This run uses the IHP SG13G2 PDK with a modified .lib file. The gates' delay, capacitance and power values were changed, so the results differ from those of the original IHP SG13G2. The other PDK files (.lef, .gds, wire RC) are unchanged.

--- src/rtl/fp_add_normalize.sv ---
// Single-precision adder back end: mantissa add/subtract, iterative normalization,
// round-to-nearest-even and binary32 packing, with valid/ready on both sides.
module fp_add_normalize #(
    parameter int unsigned NORM_STEP = 1
) (
    input  logic        clk,
    input  logic        rst,
    input  logic        in_valid,
    output logic        in_ready,
    input  logic        sign,
    input  logic [7:0]  exp,
    input  logic [27:0] mantis_great,
    input  logic [27:0] mantis_small,
    input  logic        eff_sub,
    input  logic [31:0] special_result,
    input  logic        special_case,
    output logic        out_valid,
    input  logic        out_ready,
    output logic [31:0] result,
    output logic        overflow
);

    typedef enum logic [2:0] {StIdle, StAdd, StNorm, StRound, StDone} state_e;

    state_e      state_q, state_d;
    logic [27:0] sum_q, sum_d;
    logic [27:0] small_q, small_d;
    logic [7:0]  exp_q, exp_d;
    logic        sign_q, sign_d;
    logic        sub_q, sub_d;
    logic [31:0] result_q, result_d;
    logic        overflow_q, overflow_d;

    logic [27:0] add_raw;
    logic [2:0]  lz;
    logic        lz_stop;
    logic [7:0]  exp_m1;
    logic [7:0]  shamt;
    logic [27:0] norm_sum;
    logic [7:0]  norm_exp;
    logic        rnd_inc;
    logic [24:0] mant_rnd;

    assign add_raw = sub_q ? (sum_q - small_q) : (sum_q + small_q);

    // Leading zeros at and below the hidden-bit position, capped at NORM_STEP per cycle,
    // then capped again so the exponent never drops below 1.
    always_comb begin
        lz      = 3'd0;
        lz_stop = 1'b0;
        for (int i = 0; i < int'(NORM_STEP); i++) begin
            if (!lz_stop && !sum_q[26-i]) begin
                lz = lz + 3'd1;
            end else begin
                lz_stop = 1'b1;
            end
        end
        exp_m1   = exp_q - 8'd1;
        shamt    = ({5'd0, lz} > exp_m1) ? exp_m1 : {5'd0, lz};
        norm_sum = sum_q << shamt;
        norm_exp = exp_q - shamt;
    end

    assign rnd_inc  = sum_q[2] & (sum_q[1] | sum_q[0] | sum_q[3]);
    assign mant_rnd = {1'b0, sum_q[26:3]} + {24'd0, rnd_inc};

    always_comb begin
        state_d    = state_q;
        sum_d      = sum_q;
        small_d    = small_q;
        exp_d      = exp_q;
        sign_d     = sign_q;
        sub_d      = sub_q;
        result_d   = result_q;
        overflow_d = overflow_q;

        unique case (state_q)
            StIdle: begin
                if (in_valid) begin
                    sum_d      = mantis_great;
                    small_d    = mantis_small;
                    exp_d      = exp;
                    sign_d     = sign;
                    sub_d      = eff_sub;
                    overflow_d = 1'b0;
                    if (special_case) begin
                        result_d = special_result;
                        state_d  = StDone;
                    end else begin
                        state_d  = StAdd;
                    end
                end
            end
            StAdd: begin
                if (add_raw == 28'd0) begin
                    result_d = 32'd0;
                    state_d  = StDone;
                end else if (add_raw[27]) begin
                    // Carry out: shift right once, keeping the dropped bit as sticky.
                    sum_d = {1'b0, add_raw[27:2], add_raw[1] | add_raw[0]};
                    exp_d = exp_q + 8'd1;
                    if (exp_q == 8'd254) begin
                        result_d   = {sign_q, 8'hFF, 23'd0};
                        overflow_d = 1'b1;
                        state_d    = StDone;
                    end else begin
                        state_d    = StRound;
                    end
                end else begin
                    sum_d   = add_raw;
                    state_d = (!add_raw[26] && exp_q > 8'd1) ? StNorm : StRound;
                end
            end
            StNorm: begin
                sum_d = norm_sum;
                exp_d = norm_exp;
                if (norm_sum[26] || norm_exp == 8'd1) begin
                    state_d = StRound;
                end
            end
            StRound: begin
                if (mant_rnd[24]) begin
                    if (exp_q == 8'd254) begin
                        result_d   = {sign_q, 8'hFF, 23'd0};
                        overflow_d = 1'b1;
                    end else begin
                        result_d = {sign_q, exp_q + 8'd1, mant_rnd[23:1]};
                    end
                end else begin
                    // Exponent 1 without a hidden bit packs as a subnormal.
                    result_d = {sign_q, (exp_q == 8'd1 && !mant_rnd[23]) ? 8'd0 : exp_q,
                                mant_rnd[22:0]};
                end
                state_d = StDone;
            end
            StDone: begin
                if (out_ready) begin
                    state_d = StIdle;
                end
            end
            default: state_d = StIdle;
        endcase
    end

    always_ff @(posedge clk) begin
        if (rst) begin
            state_q    <= StIdle;
            sum_q      <= 28'd0;
            small_q    <= 28'd0;
            exp_q      <= 8'd0;
            sign_q     <= 1'b0;
            sub_q      <= 1'b0;
            result_q   <= 32'd0;
            overflow_q <= 1'b0;
        end else begin
            state_q    <= state_d;
            sum_q      <= sum_d;
            small_q    <= small_d;
            exp_q      <= exp_d;
            sign_q     <= sign_d;
            sub_q      <= sub_d;
            result_q   <= result_d;
            overflow_q <= overflow_d;
        end
    end

    assign in_ready  = (state_q == StIdle);
    assign out_valid = (state_q == StDone);
    assign result    = result_q;
    assign overflow  = overflow_q;

endmodule

--- config.mk ---
export PLATFORM = ihp-sg13g2
export DESIGN_NAME = fp_add_normalize
export DESIGN_NICKNAME = d
export VERILOG_FILES = /design/src/rtl/fp_add_normalize.sv
export SDC_FILE = /design/constraint.sdc
export NUM_CORES = 1
export LEC_CHECK = 0
export ABC_AREA = 1
export BUFFER_PORTS_ARGS = -buffer_cell sg13g2_buf_2
export CELL_PAD_IN_SITES_DETAIL_PLACEMENT = 1
export CELL_PAD_IN_SITES_GLOBAL_PLACEMENT = 1
export CORE_UTILIZATION = 42
export CTS_BUF_LIST = sg13g2_buf_2 sg13g2_buf_4 sg13g2_buf_8
export CTS_CLUSTER_DIAMETER = 50
export DETAILED_ROUTE_END_ITERATION = 8
export GPL_ROUTABILITY_DRIVEN = 0
export LIB_FILES = /design/modified/sg13g2_stdcell_typ_1p20V_25C.lib
export PLACE_DENSITY = 0.87
export RECOVER_POWER = 25
export SYNTH_ARGS = -nofsm -noshare
export SYNTH_HDL_FRONTEND = slang
export SYNTH_SLANG_ARGS = --single-unit
--- constraint.sdc ---
create_clock -name clk -period 2.6 [get_ports clk]
set_input_delay 0.65 -clock clk [delete_from_list [all_inputs] [get_ports clk]]
set_output_delay 0.65 -clock clk [all_outputs]
set_load 0.02 [all_outputs]
--- ihp-sg13g2_excerpts/config.mk ---
# From ihp-sg13g2/config.mk (excerpt)
# The design's config.mk overrides what is set with ?=.
export DONT_USE_CELLS += \
sg13g2_lgcp_1 \
sg13g2_sighold \
sg13g2_slgcp_1 \
sg13g2_dfrbp_2
export CORE_MARGIN ?= 17.5
export PLACE_DENSITY ?= 0.65
export MIN_ROUTING_LAYER    ?= Metal2
export MAX_ROUTING_LAYER    ?= Metal5
--- ihp-sg13g2_excerpts/tech.lef ---
# From ihp-sg13g2/lef/sg13g2_tech.lef (excerpt)
LAYER Metal1
  TYPE ROUTING ;
  DIRECTION HORIZONTAL ;
  PITCH 0.42 ;
  WIDTH 0.16 ;
END Metal1
LAYER Metal2
  TYPE ROUTING ;
  DIRECTION VERTICAL ;
  PITCH 0.48 ;
  WIDTH 0.20 ;
END Metal2
LAYER Metal3
  TYPE ROUTING ;
  DIRECTION HORIZONTAL ;
  PITCH 0.42 ;
  WIDTH 0.20 ;
END Metal3
LAYER Metal4
  TYPE ROUTING ;
  DIRECTION VERTICAL ;
  PITCH 0.48 ;
  WIDTH 0.20 ;
END Metal4
LAYER Metal5
  TYPE ROUTING ;
  DIRECTION HORIZONTAL ;
  PITCH 0.42 ;
  WIDTH 0.20 ;
END Metal5
# From ihp-sg13g2/lef/sg13g2_stdcell.lef (excerpt)
SITE CoreSite
  CLASS CORE ;
  SIZE 0.48 BY 3.78 ;
END CoreSite
--- ihp-sg13g2_excerpts/setRC.tcl ---
# From ihp-sg13g2/setRC.tcl (excerpt)
# kohm/um and pF/um, for estimates until the routed wires are extracted.
set_layer_rc -layer Metal2 -resistance 2.53519E-03 -capacitance 1.69121E-04
set_layer_rc -layer Metal3 -resistance 1.54329E-03 -capacitance 1.82832E-04
set_layer_rc -layer Metal4 -resistance 6.31424E-04 -capacitance 1.66454E-04
set_layer_rc -layer Metal5 -resistance 6.84051E-04 -capacitance 8.57431E-05
set_wire_rc -signal -resistance 2.07259E-03 -capacitance 1.73072E-04
set_wire_rc -clock -resistance 2.48603E-03 -capacitance 1.44812E-04
--- ihp-sg13g2_excerpts/modified/cells.lib ---
/* Modified .lib (not the original IHP SG13G2 values) */
/* An excerpt, not the whole library; the values are the modified ones that the flow read. Cells:
   for some kinds of gate, the type with the most total area after synthesis of the first run. It
   also covers part of the worst setup path after layout of the first run. Some of that path's arcs
   have their delay table, with only the index points near the path's slews and loads. Of an arc's
   conditions, only those that set its delay on the path are kept. The other tables are samples, cut
   to their first index points. Everything else is left out. */
/* /design/modified/sg13g2_stdcell_typ_1p20V_25C.lib (modified) */
library (sg13g2_stdcell_typ_1p20V_25C) {
  delay_model : table_lookup;
  capacitive_load_unit (1,pf);
  leakage_power_unit : "1pW";
  time_unit : "1ns";
  voltage_unit : "1V";
  nom_voltage : 1.2;
  power_lut_template (POWER_7x7ds1) {
    variable_1 : input_transition_time;
    variable_2 : total_output_net_capacitance;
  }
  lu_table_template (TIMING_DELAY_7x7ds1) {
    variable_1 : input_net_transition;
    variable_2 : total_output_net_capacitance;
  }
  power_lut_template (passive_POWER_7x1ds1) {
    variable_1 : input_transition_time;
  }
  cell (sg13g2_a21oi_1) {
    area : 9.072;
    cell_leakage_power : 295.351;
    pin (Y) {
      direction : "output";
      function : "!((A1*A2)+B1)";
      max_capacitance : 0.3;
      timing () {
        related_pin : "A1";
        timing_sense : negative_unate;
        timing_type : combinational;
        cell_rise (TIMING_DELAY_7x7ds1) {
          index_1 ("0.0186, 0.0966, 0.174");
          index_2 ("0.001, 0.0234");
          values ( \
            "0.0440956, 0.167981", \
            "0.0682889, 0.198492", \
            "0.0815324, 0.224145" \
          );
        }
      }
    }
    pin (A1) {
      direction : "input";
      capacitance : 0.00301392;
    }
    pin (A2) {
      direction : "input";
      capacitance : 0.00304949;
    }
    pin (B1) {
      direction : "input";
      capacitance : 0.00287829;
    }
  }
  cell (sg13g2_and2_1) {
    area : 9.072;
    cell_leakage_power : 254.579;
    pin (X) {
      direction : "output";
      function : "(A*B)";
      max_capacitance : 0.3;
      timing () {
        related_pin : "A";
        timing_sense : positive_unate;
        timing_type : combinational;
        cell_rise (TIMING_DELAY_7x7ds1) {
          index_1 ("0.0966, 0.174");
          index_2 ("0.001, 0.0234");
          values ( \
            "0.0797746, 0.136278", \
            "0.0968849, 0.154058" \
          );
        }
      }
    }
    pin (A) {
      direction : "input";
      capacitance : 0.00358501;
    }
    pin (B) {
      direction : "input";
      capacitance : 0.00357593;
    }
  }
  cell (sg13g2_buf_4) {
    area : 14.5152;
    pin (X) {
      direction : "output";
      function : "A";
      max_capacitance : 1.2;
      timing () {
        related_pin : "A";
        timing_sense : positive_unate;
        timing_type : combinational;
        cell_fall (TIMING_DELAY_7x7ds1) {
          index_1 ("0.0186, 0.0966");
          index_2 ("0.001, 0.0936");
          values ( \
            "0.0443357, 0.0899187", \
            "0.07089, 0.117189" \
          );
        }
      }
    }
    pin (A) {
      direction : "input";
      capacitance : 0.00403534;
    }
  }
  cell (sg13g2_buf_8) {
    area : 23.5872;
    cell_leakage_power : 1579.33;
    pin (X) {
      direction : "output";
      function : "A";
      max_capacitance : 2.4;
    }
    pin (A) {
      direction : "input";
      capacitance : 0.0093367;
    }
  }
  cell (sg13g2_dfrbpq_1) {
    area : 48.9888;
    cell_leakage_power : 1230.34;
    pin (Q) {
      direction : "output";
      function : "IQ";
      max_capacitance : 0.3;
    }
    pin (CLK) {
      direction : "input";
      capacitance : 0.00268659;
      internal_power () {
        rise_power (passive_POWER_7x1ds1) {
          index_1 ("0.0186, 0.0966, 0.174");
          values ( \
            "0.00651761, 0.00628969, 0.00630527" \
          );
        }
      }
    }
    pin (D) {
      direction : "input";
      capacitance : 0.00137703;
    }
    pin (RESET_B) {
      direction : "input";
      capacitance : 0.00493406;
    }
    ff (IQ,IQN) {
      clear : "RESET_B'";
      clocked_on : "CLK";
      next_state : "D";
    }
  }
  cell (sg13g2_dfrbpq_2) {
    area : 50.8032;
    pin (Q) {
      direction : "output";
      function : "IQ";
      max_capacitance : 0.6;
      timing () {
        related_pin : "CLK";
        timing_sense : non_unate;
        timing_type : rising_edge;
        cell_fall (TIMING_DELAY_7x7ds1) {
          index_1 ("0.0186, 0.0966");
          index_2 ("0.001, 0.0468, 0.078");
          values ( \
            "0.186812, 0.256669, 0.295935", \
            "0.228898, 0.298675, 0.337984" \
          );
        }
      }
    }
    pin (CLK) {
      direction : "input";
      capacitance : 0.00269569;
    }
    pin (D) {
      direction : "input";
      capacitance : 0.00138058;
    }
    pin (RESET_B) {
      direction : "input";
      capacitance : 0.0049768;
    }
    ff (IQ,IQN) {
      clear : "RESET_B'";
      clocked_on : "CLK";
      next_state : "D";
    }
  }
  cell (sg13g2_inv_1) {
    area : 5.4432;
    cell_leakage_power : 153.728;
    pin (Y) {
      direction : "output";
      function : "!(A)";
      max_capacitance : 0.3;
      timing () {
        related_pin : "A";
        timing_sense : negative_unate;
        timing_type : combinational;
        cell_rise (TIMING_DELAY_7x7ds1) {
          index_1 ("0.0186, 0.0966, 0.174");
          index_2 ("0.001, 0.0234");
          values ( \
            "0.0183026, 0.0755582", \
            "0.0354517, 0.113367", \
            "0.0440188, 0.143317" \
          );
        }
      }
    }
    pin (A) {
      direction : "input";
      capacitance : 0.00318287;
    }
  }
  cell (sg13g2_nand2_1) {
    area : 7.2576;
    pin (Y) {
      direction : "output";
      function : "!(A*B)";
      max_capacitance : 0.3;
      timing () {
        related_pin : "A";
        timing_sense : negative_unate;
        timing_type : combinational;
        cell_fall (TIMING_DELAY_7x7ds1) {
          index_1 ("0.0186, 0.0966");
          index_2 ("0.001, 0.0234");
          values ( \
            "0.0307523, 0.126625", \
            "0.0539898, 0.168911" \
          );
        }
      }
    }
    pin (A) {
      direction : "input";
      capacitance : 0.00383829;
    }
    pin (B) {
      direction : "input";
      capacitance : 0.0039609;
    }
  }
  cell (sg13g2_nand2b_1) {
    area : 9.072;
    cell_leakage_power : 306.111;
    pin (Y) {
      direction : "output";
      function : "!(!A_N*B)";
      max_capacitance : 0.3;
    }
    pin (A_N) {
      direction : "input";
      capacitance : 0.0029821;
    }
    pin (B) {
      direction : "input";
      capacitance : 0.00402374;
    }
  }
  cell (sg13g2_nor2_1) {
    area : 7.2576;
    cell_leakage_power : 143.458;
    pin (Y) {
      direction : "output";
      function : "!(A+B)";
      max_capacitance : 0.3;
      internal_power () {
        related_pin : "B";
        rise_power (POWER_7x7ds1) {
          index_1 ("0.0186, 0.0966");
          index_2 ("0.001, 0.0234, 0.039");
          values ( \
            "0.00201821, 0.00239569, 0.00239796", \
            "0.00194284, 0.00216684, 0.00219893" \
          );
        }
      }
    }
    pin (A) {
      direction : "input";
      capacitance : 0.0031319;
    }
    pin (B) {
      direction : "input";
      capacitance : 0.00300663;
    }
  }
  cell (sg13g2_nor3_2) {
    area : 16.3296;
    pin (Y) {
      direction : "output";
      function : "!(A+B+C)";
      max_capacitance : 0.6;
      timing () {
        related_pin : "C";
        timing_sense : negative_unate;
        timing_type : combinational;
        cell_rise (TIMING_DELAY_7x7ds1) {
          index_1 ("0.0186, 0.0966");
          index_2 ("0.001, 0.0468, 0.078");
          values ( \
            "0.0393532, 0.215497, 0.332145", \
            "0.0590983, 0.240413, 0.357671" \
          );
        }
      }
    }
    pin (A) {
      direction : "input";
      capacitance : 0.00593248;
    }
    pin (B) {
      direction : "input";
      capacitance : 0.00592435;
    }
    pin (C) {
      direction : "input";
      capacitance : 0.00573901;
    }
  }
  cell (sg13g2_o21ai_1) {
    area : 9.072;
    cell_leakage_power : 155.767;
    pin (Y) {
      direction : "output";
      function : "!((A1+A2)*B1)";
      max_capacitance : 0.3;
      timing () {
        related_pin : "A1";
        timing_sense : negative_unate;
        timing_type : combinational;
        cell_rise (TIMING_DELAY_7x7ds1) {
          index_1 ("0.0186, 0.0966, 0.174");
          index_2 ("0.001, 0.0234, 0.039");
          values ( \
            "0.070852, 0.237045, 0.350843", \
            "0.101069, 0.271394, 0.385492", \
            "0.120717, 0.300791, 0.415307" \
          );
        }
      }
    }
    pin (A1) {
      direction : "input";
      capacitance : 0.00461902;
    }
    pin (A2) {
      direction : "input";
      capacitance : 0.00457662;
    }
    pin (B1) {
      direction : "input";
      capacitance : 0.00439719;
    }
  }
  cell (sg13g2_or2_2) {
    area : 10.8864;
    cell_leakage_power : 221.917;
    pin (X) {
      direction : "output";
      function : "(A+B)";
      max_capacitance : 0.6;
      timing () {
        related_pin : "A";
        timing_sense : positive_unate;
        timing_type : combinational;
        cell_rise (TIMING_DELAY_7x7ds1) {
          index_1 ("0.0186, 0.0966");
          index_2 ("0.001, 0.0468");
          values ( \
            "0.0592539, 0.122986", \
            "0.0962286, 0.160645" \
          );
        }
      }
    }
    pin (A) {
      direction : "input";
      capacitance : 0.00230872;
    }
    pin (B) {
      direction : "input";
      capacitance : 0.00214661;
    }
  }
  cell (sg13g2_tiehi) {
    area : 7.2576;
    cell_leakage_power : 77.2279;
    pin (L_HI) {
      direction : "output";
      function : "1";
    }
  }
  cell (sg13g2_xnor2_1) {
    area : 14.5152;
    cell_leakage_power : 259.04;
    pin (Y) {
      direction : "output";
      function : "!(A^B)";
      max_capacitance : 0.3;
      internal_power () {
        related_pin : "B";
        rise_power (POWER_7x7ds1) {
          index_1 ("0.0186, 0.0966");
          index_2 ("0.001, 0.0234, 0.039");
          values ( \
            "0.00715919, 0.00712944, 0.00696702", \
            "0.00685572, 0.00699761, 0.00696313" \
          );
        }
      }
    }
    pin (A) {
      direction : "input";
      capacitance : 0.0059591;
    }
    pin (B) {
      direction : "input";
      capacitance : 0.00539361;
    }
  }
  cell (sg13g2_xor2_1) {
    area : 14.5152;
    pin (X) {
      direction : "output";
      function : "(A^B)";
      max_capacitance : 0.3;
      timing () {
        related_pin : "B";
        timing_sense : positive_unate;
        timing_type : combinational;
        when : "!A";
        cell_fall (TIMING_DELAY_7x7ds1) {
          index_1 ("0.0186, 0.0966, 0.174");
          index_2 ("0.001, 0.0234, 0.039");
          values ( \
            "0.0607234, 0.106407, 0.1328", \
            "0.0841335, 0.130901, 0.157519", \
            "0.100075, 0.148018, 0.174956" \
          );
        }
      }
    }
    pin (A) {
      direction : "input";
      capacitance : 0.00608999;
    }
    pin (B) {
      direction : "input";
      capacitance : 0.00544375;
    }
  }
}
The following results are with the modified .lib, not the original.
* Yosys cells after proc, flatten, opt, wreduce, memory -nomap -nowiden
Index checks and enable logic that the tools add are counted.
** Word-level totals
- Bits in registers :: 102
- Input bits :: 103
- Output and inout port bits :: 35
- Logic and storage cells :: 87
** Operators by class
- Add/subtract/negate cells :: 6
- Magnitude comparators :: 2
- Eq/ne operators :: 16
- Shift operators :: 1
- Muxes and demuxes :: 35
- Bitwise operators :: 4
- Reductions and logical operators :: 15
** Operators by type and width (number)
- $mux W32 :: 5
- $pmux W32 S3 :: 1
- $mux W28 :: 3
- $pmux W28 S3 :: 1
- $mux W31 :: 2
- $mux W8 :: 5
- $add A28 B28 Y28 :: 1
- $logic_not A28 Y1 :: 1
- $shl A28 B8 Y28 :: 1
- $sub A28 B28 Y28 :: 1
- $mux W27 :: 1
- $add A24 B1 Y25 :: 1
- $pmux W8 S3 :: 1
- $mux W3 :: 7
- $eq A8 B1 Y1 const B :: 2
- $pmux W3 S5 :: 1
- $ne A2 B2 Y1 const B :: 5
- $reduce_and A5 Y1 :: 2
- $add A8 B1 Y8 const B :: 1
- $eq A8 B8 Y1 const B :: 1
- $gt A1 B8 Y1 :: 1
- $gt A8 B1 Y1 const B :: 1
- $sub A8 B1 Y8 const B :: 1
- $sub A8 B8 Y8 :: 1
- 17 further kinds :: 32

* Depth between registers and ports, before layout
Gate-level depths: netlist of the first run.
- Depth in word-level cells :: 9
- Mapped depth :: 43
- Depth with buffers taken out :: 40

* Worst setup path before layout of the first run
OpenSTA, ideal clock, no wires.
- Kind :: register -> register
- Start point :: register small_q[0]
- End point :: register result_q[23], in the netlist result[23]
- Setup time :: 0.135 ns
- Arrival :: 2.676 ns
- Required time :: 2.465 ns
- Slack :: -0.211 ns
- Cell stages (with the launch flop) :: 36
- Buffers on the path :: 3
- Clock period less this slack :: 2.811 ns
- Path through :: dfrbpq_1 nor3_2 nand2_2 nor3_2 nand2_2 nor2_2 nand2_2 nor4_2 nand2_2 nor3_2 nand2_2 nor2_2 nand2_2 nor3_2 nand2_2 nor2_2 nand2_2 nand2_2 xnor2_1 and2_1 nor2_2 inv_1 nor3_2 nor2b_1 nor3_2 nor2b_1 nor2b_2 xnor2_1 buf_8 nor2_2 nor3_2 nor2b_2 buf_8 buf_16 nor2_2 nor3_2
** Between the ends
- Word-level cells in the longest chain between the ends :: 5
- Elaborated cells between the ends (all ways) :: 9
- Classes of those cells :: add/sub: 2; eq/ne: 2; mux: 3; reduce/logical: 2
** RTL lines
- start, declared :: RTL line 27 : logic [27:0] small_q, small_d;
- start signal, assigned :: RTL line 158 : small_q <= small_d;
- $add A28 B28 Y28 or $sub A28 B28 Y28 (tied branches) :: RTL line 44 : assign add_raw = sub_q ? (sum_q - small_q) : (sum_q + small_q);
- $mux W28 * :: RTL line 44
- $logic_not A28 Y1 :: RTL line 95 : if (add_raw == 28'd0) begin
- $ne A3 B3 Y1 (no line) or $mux W32 (tied branches)
- $reduce_and A5 Y1 (no line) or $pmux W32 S3 (tied branches)
- end signal, assigned :: RTL line 162 : result_q <= result_d;
- end, declared :: RTL line 31 : logic [31:0] result_q, result_d;
Every way passes the cells marked *; elsewhere a longest branch is shown, timed or not.
A chain may end at the register's enable or synchronous reset.

* Worst setup path in the final report of the first run
- Start point :: register small_q[0]
- End point :: register sum_q[17]
** Between the ends
- Word-level cells in the longest chain between the ends :: 5
- Elaborated cells between the ends (all ways) :: 9
- Classes of those cells :: add/sub: 2; eq/ne: 1; mux: 4; reduce/logical: 2
** RTL lines
- $add A28 B28 Y28 or $sub A28 B28 Y28 (tied branches) :: RTL line 44
- $mux W28 * :: RTL line 44
- $logic_not A28 Y1 or $mux W27 (tied branches) :: RTL line 95, 98
- $ne A2 B2 Y1 (no line) or $mux W28 (tied branches)
- $reduce_and A3 Y1 (no line) or $pmux W28 S3 (tied branches)
- end signal, assigned :: RTL line 157 : sum_q <= sum_d;
- end, declared :: RTL line 26 : logic [27:0] sum_q, sum_d;
Every way passes the cells marked *; elsewhere a longest branch is shown, timed or not. The select of a mux whose other input is x is not followed.

* Use of the excerpt's cells after synthesis of the first run
** Instances and area
- dfrbpq_1 :: number 102, total area 4996.9 um^2
- nor2_1 :: number 326, total area 2366.0 um^2
- nor3_2 :: number 49, total area 800.2 um^2
- xnor2_1 :: number 53, total area 769.3 um^2
- inv_1 :: number 124, total area 675.0 um^2
- a21oi_1 :: number 72, total area 653.2 um^2
- buf_8 :: number 21, total area 495.3 um^2
- o21ai_1 :: number 34, total area 308.4 um^2
- nand2b_1 :: number 32, total area 290.3 um^2
- and2_1 :: number 26, total area 235.9 um^2
- nand2_1 :: number 32, total area 232.2 um^2
- xor2_1 :: number 14, total area 203.2 um^2
- or2_2 :: number 8, total area 87.1 um^2
- buf_4 :: number 5, total area 72.6 um^2
- tiehi :: number 1, total area 7.3 um^2
- other types (22) :: number 437, total area 4318.8 um^2
- total :: number 1336, total area 16511.5 um^2

* Slew, load and delay along the final worst setup path of the first run
With extracted wires. A load is pins plus wire; the timer also models wire resistance, so a delay can differ from the table's value at that load.
** Start of the path
- Kind :: register -> register
- Launch clock arrival :: 0.1630 ns
** Arc by arc
- dfrbpq_2 :: arc CLK->Q, transitions rise->fall, wire delay to the input 0.0000 ns, input slew 0.0235 ns, fanout 2, load 0.0117 pF, cell delay 0.2057 ns, output arrival 0.3688 ns
- buf_2 :: arc A->X, transitions fall->fall, wire delay to the input 0.0001 ns, input slew 0.0351 ns, fanout 4, load 0.0229 pF, cell delay 0.0696 ns, output arrival 0.4384 ns
- nor2_1 :: arc A->Y, transitions fall->rise, wire delay to the input 0.0002 ns, input slew 0.0334 ns, fanout 1, load 0.0088 pF, cell delay 0.0787 ns, output arrival 0.5173 ns
- nor2b_2 :: arc A->Y, transitions rise->fall, wire delay to the input 0.0001 ns, input slew 0.0758 ns, fanout 3, load 0.0143 pF, cell delay 0.0477 ns, output arrival 0.5652 ns
- xor2_1 :: arc B->X, transitions fall->fall, wire delay to the input 0.0001 ns, input slew 0.0333 ns, fanout 2, load 0.0117 pF, cell delay 0.0869 ns, output arrival 0.6522 ns
- nor2_1 :: arc B->Y, transitions fall->rise, wire delay to the input 0.0002 ns, input slew 0.0672 ns, fanout 3, load 0.0124 pF, cell delay 0.1027 ns, output arrival 0.7551 ns
- nor2_1 :: arc A->Y, transitions rise->fall, wire delay to the input 0.0002 ns, input slew 0.1035 ns, fanout 1, load 0.0064 pF, cell delay 0.0598 ns, output arrival 0.8150 ns
- nor2b_1 :: arc B_N->Y, transitions fall->fall, wire delay to the input 0.0001 ns, input slew 0.0381 ns, fanout 2, load 0.0120 pF, cell delay 0.0797 ns, output arrival 0.8948 ns
- nor3_2 :: arc C->Y, transitions fall->rise, wire delay to the input 0.0002 ns, input slew 0.0439 ns, fanout 1, load 0.0125 pF, cell delay 0.0904 ns, output arrival 0.9853 ns
- nor2b_2 :: arc A->Y, transitions rise->fall, wire delay to the input 0.0002 ns, input slew 0.0954 ns, fanout 2, load 0.0144 pF, cell delay 0.0537 ns, output arrival 1.0392 ns
- nor3_2 :: arc A->Y, transitions fall->rise, wire delay to the input 0.0001 ns, input slew 0.0364 ns, fanout 1, load 0.0071 pF, cell delay 0.0876 ns, output arrival 1.1269 ns
- nor2b_1 :: arc A->Y, transitions rise->fall, wire delay to the input 0.0001 ns, input slew 0.0747 ns, fanout 2, load 0.0196 pF, cell delay 0.0802 ns, output arrival 1.2072 ns
- [16 not listed]
- xnor2_1 :: arc B->Y, transitions rise->rise, wire delay to the input 0.0002 ns, input slew 0.0898 ns, fanout 2, load 0.0201 pF, cell delay 0.1443 ns, output arrival 2.6164 ns
- nand2_2 :: arc B->Y, transitions rise->fall, wire delay to the input 0.0004 ns, input slew 0.1448 ns, fanout 1, load 0.0125 pF, cell delay 0.0987 ns, output arrival 2.7155 ns
- nor3_2 :: arc B->Y, transitions fall->rise, wire delay to the input 0.0002 ns, input slew 0.0612 ns, fanout 1, load 0.0106 pF, cell delay 0.1030 ns, output arrival 2.8187 ns
- nand2_1 :: arc A->Y, transitions rise->fall, wire delay to the input 0.0003 ns, input slew 0.0897 ns, fanout 1, load 0.0115 pF, cell delay 0.1047 ns, output arrival 2.9237 ns
- nor3_2 :: arc A->Y, transitions fall->rise, wire delay to the input 0.0002 ns, input slew 0.0863 ns, fanout 2, load 0.0184 pF, cell delay 0.1444 ns, output arrival 3.0683 ns
- and2_1 :: arc A->X, transitions rise->rise, wire delay to the input 0.0005 ns, input slew 0.1284 ns, fanout 1, load 0.0098 pF, cell delay 0.1092 ns, output arrival 3.1780 ns
- nor2_2 :: arc B->Y, transitions rise->fall, wire delay to the input 0.0001 ns, input slew 0.0448 ns, fanout 2, load 0.0194 pF, cell delay 0.0463 ns, output arrival 3.2244 ns
- buf_2 :: arc A->X, transitions fall->fall, wire delay to the input 0.0001 ns, input slew 0.0461 ns, fanout 2, load 0.0174 pF, cell delay 0.0680 ns, output arrival 3.2926 ns
- buf_8 :: arc A->X, transitions fall->fall, wire delay to the input 0.0003 ns, input slew 0.0278 ns, fanout 8, load 0.0556 pF, cell delay 0.0611 ns, output arrival 3.3540 ns
- buf_4 :: arc A->X, transitions fall->fall, wire delay to the input 0.0009 ns, input slew 0.0252 ns, fanout 1, load 0.0092 pF, cell delay 0.0506 ns, output arrival 3.4054 ns
- nor2_1 :: arc B->Y, transitions fall->rise, wire delay to the input 0.0001 ns, input slew 0.0158 ns, fanout 1, load 0.0143 pF, cell delay 0.0960 ns, output arrival 3.5016 ns
- nor3_2 :: arc C->Y, transitions rise->fall, wire delay to the input 0.0003 ns, input slew 0.1197 ns, fanout 1, load 0.0110 pF, cell delay 0.0555 ns, output arrival 3.5574 ns
** End of the path
- Arrival :: 3.5577 ns
- Required time :: 2.6266 ns
- Slack :: -0.9311 ns

The following results are with the modified .lib, not the original.
==> flow_summary_export.csv, run 1 <==
group,metric,value,unit
run_status,status,"complete, but fails checks",
run_status,failed_checks,"max-fanout violations, negative setup slack",
clocking,clk_latency,0.17,ns
setup_path,crit_top_cell,"nor3_2",
finish,layout_commonest_cell,"buf_1",
synthesis,synth_cells,1336,
grt,grt_pass1_vias,11037,
synthesis,syn_area,16500,µm²
setup_path,reg2reg_depth,39,
synthesis,yosys_warnings,1,
setup_path,crit_path_top_delay_cell,"dfrbpq_2",
placement,place.port_buffers,137,
finish,final.fill_count,2932,
floorplanning,die_y,233,µm
sta,fanout_violations,1,
placement,pre_cts_slack,-0.497,ns
sta,maxSlewViolCount,0,
clocking,cts_tree,"done",
setup_path,cp-end-kind,"flip-flop",
finish,synthToLayoutAreaGrowth,34.9,%
grt,grt_pass1_wl,79.6,mm
setup_path,path_max_fanout,8,
sta,fin_worst_skew,0.00853,ns
drt,drt_iter0_markers,928,
floorplanning,initial_core_util,0.425,
sta,fmax,0.283,GHz
sta,fin_ws,-0.931,ns
finish,drive_gt1_frac,0.316,
floorplanning,core_area,38900,µm²
setup_path,crit_type,"flip-flop to flip-flop",
drt,via_count,11384,
clocking,cts_root_buf,"buf_8",
grt,grt_usage,0.126,
floorplanning,io_pins,138,
drt,wirelength,57.3,mm
setup_path,start_kind,"flip-flop",
sta,worst_pin_slew,0.407,ns
finish,layout.nets,1955,
hold_path,hold_class,"flip-flop to flip-flop",
run,maxCapViolations,0,
clocking,cts_made_buffers,17,
drt,wire_per_inst,30.7,µm
drt,dr_wl_metal3,22.7,mm
grt,grt-ovfl-total,0,
grt,antenna_found_initial,0,
finish,num_antenna_cells,0,
synthesis,avgSynthCellArea,12.4,µm²
placement,dp_hpwl,37.0,mm
clocking,clk_path_buf_depth,2,
synthesis,synth_seq_area_share,0.303,
clocking,cts_max_level,4,
setup_path,cp_slowest_stage_delay,0.21,ns
drt,top_layer,"Metal5",
floorplanning,taps,0,
floorplanning,die_area,54400,µm²
synthesis,ys_types,37,
floorplanning,fp-row-count,52,
drt,wl_metal2,29.2,mm
sta,min_period,3.53,ns
pwr,pwr_density_cell,558,nW/µm²
drt,viasPerCell,6.10,
pwr,leakagePower,1.48,µW
finish,final_cell_mix,"276 x buf_1, 248 x nor2_1, 160 x buf_2",
sta,maxSlewHeadroom,0.838,
finish,regArea,5000,µm²
finish,multi_input_area,10600,µm²
clocking,cts_sinks,102,
hold_path,hold_depth,2,
sta,hold_viol,0,
clocking,clkTransAtPathRegs,0.03,ns
placement,place_inst,1789,
sta,finalSetupViolCount,72,
synthesis,ys_ff_latch,102,
grt,grt_max_degree,17,
pwr,peakVddDrop,0.0312,V
drt,drtPass1Iterations,5,
sta,fin_crit_sh,1.36,
sta,rsz0062_at_grt,"true",
setup_path,cp.arrival,3.56,ns
finish,final_cells,1865,
drt,drcViolationCount,0,
drt,ant_nets,0,
setup_path,crit_required,2.63,ns
drt,route.metal4.wl,5.34,mm
floorplanning,die_w,233,µm
synthesis,synth_ff_type,"dfrbpq_1",
path summary, 6_finish.rpt:
path | startpoint | to | slack, ns
worst max register to register | small_q[0]$_SDFFE_PP0P_ | sum_q[17]$_SDFFE_PP0P_ | -0.93
worst max-delay path | small_q[0]$_SDFFE_PP0P_ | sum_q[17]$_SDFFE_PP0P_ | -0.93
worst min-delay path | result[10]$_SDFFE_PP0P_ | result[10]$_SDFFE_PP0P_ | 0.32
worst min register to register | result[10]$_SDFFE_PP0P_ | result[10]$_SDFFE_PP0P_ | 0.32
through the flow:
step	cell area [µm²]	util	hold slack [ns]	TNS (ns)	power [µW]
2_1_floorplan	17300	-	0.306	-9.31	6920
3_5_place_dp	19900	0.513	0.313	-31.55	9180
4_1_cts	21800	0.561	0.322	-24.78	11200
3_3_place_gp	19900	0.513	0.311	-16.12	8730
5_1_grt	22300	0.573	0.334	-76.61	13200
6_report	22300	0.573	0.317	-61.83	12400
layer usage:
metal,global-route usage,vias up
Metal1,-,5312
Metal2,0.329,5409
Metal3,0.183,653
Metal4,0.00946,10
Metal5,0.0000637,-
sequential cells by signal (all words and copies together), names as in the netlist:
| register | flops |
|---|---|
| sub_q | 1 |
| exp_q | 8 |
| state_q | 3 |
| sign_q | 1 |
| overflow | 1 |
| result | 32 |
| small_q | 28 |
| sum_q | 28 |
layout make-up:
class | instances | share of cell area
repair buffers | 464 | 0.200
inverters | 151 | 0.0419
flip-flops and latches | 102 | 0.224
clock buffers | 32 | 0.0241
tie cells | 102 | 0.0332
multi-input cells | 1014 | 0.477
cells in the mapped netlist, drive strengths merged, types with 2 or more instances:
master	count	share of area
nand4	3	0.0020
xor2	14	0.012
nor2	385	0.18
nor2b	75	0.044
a221oi	2	0.0018
dfrbpq	102	0.30
or2	9	0.0058
nand2b	32	0.018
inv	151	0.054
dlygate4sd2	3	0.0026
nand2	47	0.024
a21o	6	0.0046
o21ai	34	0.019
xnor2	53	0.047
a21oi	72	0.040
a22oi	35	0.023
nor3	201	0.13
nand3	6	0.0033
nor4	12	0.0086
buf	65	0.059
and2	27	0.015
report_power, final:
part           total (µW)  switching, µW  internal, µW
Combinational        9520           5940          3580
Clock                 897            483           414
Sequential           2020            339          1680
Total               12400           6760          5670
worst max-delay path, delay by kind of cell, from the launching register on:
kind	cells	cell delay [ns]
flip-flops	1	0.21
buffers and inverters	5	0.31
AND/OR/NAND/NOR	32	2.65
XOR/XNOR	2	0.23
cells by family (layout without fill, tap and decap cells):
logic type             count (synthesis)  in the layout  synth area share
other                                  1            102          0.000440
AND/OR/NAND/NOR                      798            798             0.435
AO/OA/AOI/OAI                        149            149            0.0876
XOR/XNOR                              67             67            0.0589
flip-flops                           102            102             0.303
buffers and inverters                219            647             0.116
timing repair:
| item | in CTS | in global routing |
|---|---|---|
| pin swaps | 56 | 67 |
| gates resized for setup | 170 | 86 |
| hold buffers | 0 | 0 |
| setup endpoints to repair | 72 | 72 |
| setup buffers | 34 | 20 |
Note: power is estimated with default switching activity, not from simulation.
==> run 2: changes to the inputs <==
PLACE_DENSITY = default   (was 0.87)
PLACE_DENSITY_LB_ADDON = 0.1   (was default)
TNS_END_PERCENT = 50   (was default)
The following results are with the modified .lib, not the original.
==> run 2 against run 1 <==
The run still ends with max-fanout violations, negative setup slack unresolved. Non-clock buffer count grew 38. Core utilization grew 0.18 points. Count of clock-buffer cells in the layout is the same. First-iteration DRC count shrank 40%. Clock power shrank 0.6%. Combinational power shrank 6.3%. Clock skew grew 0.012 ns. Setup slack gained 0.37 ns. Critical path depth shrank 4. Worst hold slack gained 0.0026 ns. Sequential cell count is the same. Maximum frequency grew 12%. Highest routed layer unchanged.
==> flow_summary_export.csv, run 2 (same netlist as run 1, synthesis figures left out) <==
group,metric,value,unit
floorplanning,taps,0,
placement,place.port_buffers,137,
pwr,peakVddDrop,0.00993,V
finish,final_cell_mix,"318 x buf_1, 258 x nor2_1, 160 x buf_2",
finish,final_cells,1903,
finish,layout_commonest_cell,"buf_1",
clocking,cts_sinks,102,
floorplanning,initial_core_util,0.425,
setup_path,rrSetupSlack,-0.56,ns
drt,wl_metal2,25.5,mm
setup_path,critPathBufInv,5,
finish,synthToLayoutAreaGrowth,35.4,%
clocking,cts_made_buffers,17,
sta,fin_ws,-0.557,ns
sta,min_period,3.16,ns
run,maxCapViolations,0,
sta,maxSlewViolCount,0,
finish,largest_reg_flops,32,
floorplanning,core_area,38900,µm²
placement,dp_hpwl,37.0,mm
sta,rsz0062_at_grt,"true",
clocking,clk_latency,0.18,ns
clocking,cts_root_buf,"buf_8",
drt,dr_wl_metal3,20.7,mm
setup_path,crit_path_top_delay_cell,"dfrbpq_2",
clocking,clkTransAtPathRegs,0.03,ns
drt,route.metal4.wl,1.15,mm
clocking,clk_path_buf_depth,2,
drt,drt_iter0_markers,560,
setup_path,cp_slowest_stage_delay,0.21,ns
clocking,cts_tree,"done",
finish,fin_util,0.575,
setup_path,path_max_fanout,6,
finish,num_antenna_cells,0,
grt,grt_pass1_wl,72.3,mm
clocking,cts_max_level,4,
grt,grt_usage,0.113,
drt,drtPass1Iterations,5,
clocking,cts_hold_buf,0,
sta,fin_worst_skew,0.0202,ns
setup_path,cpLargestDelayFamily,"simple AND/OR/NAND/NOR gates",
placement,place_inst,1809,
setup_path,crit_type,"flip-flop to flip-flop",
sta,finalSetupViolCount,72,
setup_path,crit_top_cell,"nor3_2",
sta,hold_viol,0,
hold_path,min_from,"result[6]$_SDFFE_PP0P_",
setup_path,crit_required,2.65,ns
finish,layout.nets,1993,
grt,grt-ovfl-total,0,
drt,via_count,10275,
drt,wirelength,47.3,mm
sta,fanout_violations,1,
hold_path,hold_depth,2,
sta,worst_pin_slew,0.312,ns
grt,grt_max_degree,17,
hold_path,hold_end,"result[6]$_SDFFE_PP0P_",
run_status,status,"complete, but fails checks",
floorplanning,fp-row-count,52,
setup_path,reg2reg_depth,35,
drt,drcViolationCount,0,
drt,wire_per_inst,24.9,µm
setup_path,cp.arrival,3.20,ns
setup_path,r2r-start,"small_q[1]$_SDFFE_PP0P_",
floorplanning,die_area,54400,µm²
sta,holdWs,0.320,ns
sta,fin_crit_sh,1.21,
sta,fmax,0.317,GHz
setup_path,cp-end-kind,"flip-flop",
pwr,leakagePower,1.48,µW
floorplanning,io_pins,138,
pwr,pwr_density_cell,527,nW/µm²
run_status,failed_checks,"max-fanout violations, negative setup slack",
grt,antenna_found_initial,0,
drt,ant_nets,0,
setup_path,worstReg2RegEnd,"sum_q[21]$_SDFFE_PP0P_",
floorplanning,die_w,233,µm
setup_path,start_kind,"flip-flop",
finish,drive_gt1_frac,0.286,
finish,final.fill_count,2988,
grt,grt_pass1_vias,10834,
drt,viasPerCell,5.40,
sta,maxSlewHeadroom,0.876,
floorplanning,die_y,233,µm
hold_path,hold_class,"flip-flop to flip-flop",
-- run 2: worst register-to-register path, delay by kind of cell, from the launching register on --
kind	cells	stage delay (ns)
AOI/OAI and AO/OA	1	0.11
and+or+nand+nor	27	2.23
buffers and inverters	5	0.33
DFF	1	0.21
xor gates and xnor gates	2	0.18
-- run 2: repair_timing --
action,CTS,global route
pin swaps,53,40
endpoints found under the hold margin,0,0
setup endpoints to repair,72,72
setup buffers,45,18
resized for setup,144,54
-- run 2: final cells by class --
type                    instances  area (µm²)  share of cell area
clock buffers                  32         537              0.0240
inverters                     151         925              0.0414
multi-input cells            1014       10400               0.465
flip-flops and latches        102        5000               0.224
tie cells                     102         740              0.0331
repair buffers                502        4750               0.213
-- run 2: metrics by stage --
stage          setup slack [ns]  total power [µW]  cell area, µm²  setup TNS, ns
6_report                 -0.557             11800           22400         -37.12
2_1_floorplan            -0.187              6880           17300          -9.24
5_1_grt                  -0.859             12800           22400         -56.12
3_5_place_dp             -0.551              9240           20100         -33.78
3_3_place_gp             -0.440              8990           20100         -25.55
4_1_cts                  -0.429             11200           21900         -28.57
-- run 2: layer usage --
layer / track usage / vias up / share of wire
Metal1: - / 5382 / -
Metal2: 0.279 / 4705 / 0.54
Metal3: 0.181 / 186 / 0.44
Metal4: 0 / 2 / 0.024
Metal5: 0 / - / 0.000021
-- run 2: worst max-delay path by stage --
| stage | startpoint | end | slack [ns] | cells past startpoint |
|---|---|---|---|---|
| floorplan | small_q[0]$_SDFFE_PP0P_ | result[23]$_SDFFE_PP0P_ | -0.19 | 35 |
| global placement | sub_q$_SDFFE_PP0P_ | sum_q[22]$_SDFFE_PP0P_ | -0.44 | 41 |
| detailed placement | small_q[0]$_SDFFE_PP0P_ | sum_q[22]$_SDFFE_PP0P_ | -0.55 | 40 |
| CTS | small_q[0]$_SDFFE_PP0P_ | result[18]$_SDFFE_PP0P_ | -0.43 | 35 |
| global route | small_q[2]$_SDFFE_PP0P_ | sum_q[7]$_SDFFE_PP0P_ | -0.86 | 37 |
| finish | small_q[1]$_SDFFE_PP0P_ | sum_q[21]$_SDFFE_PP0P_ | -0.56 | 35 |
-- run 2: where the power goes --
| group | internal [µW] | total, µW | switching [µW] |
|---|---|---|---|
| Combinational | 3690 | 8920 | 5230 |
| Clock | 413 | 892 | 478 |
| Sequential | 1680 | 1980 | 300 |
| Total | 5780 | 11800 | 6010 |
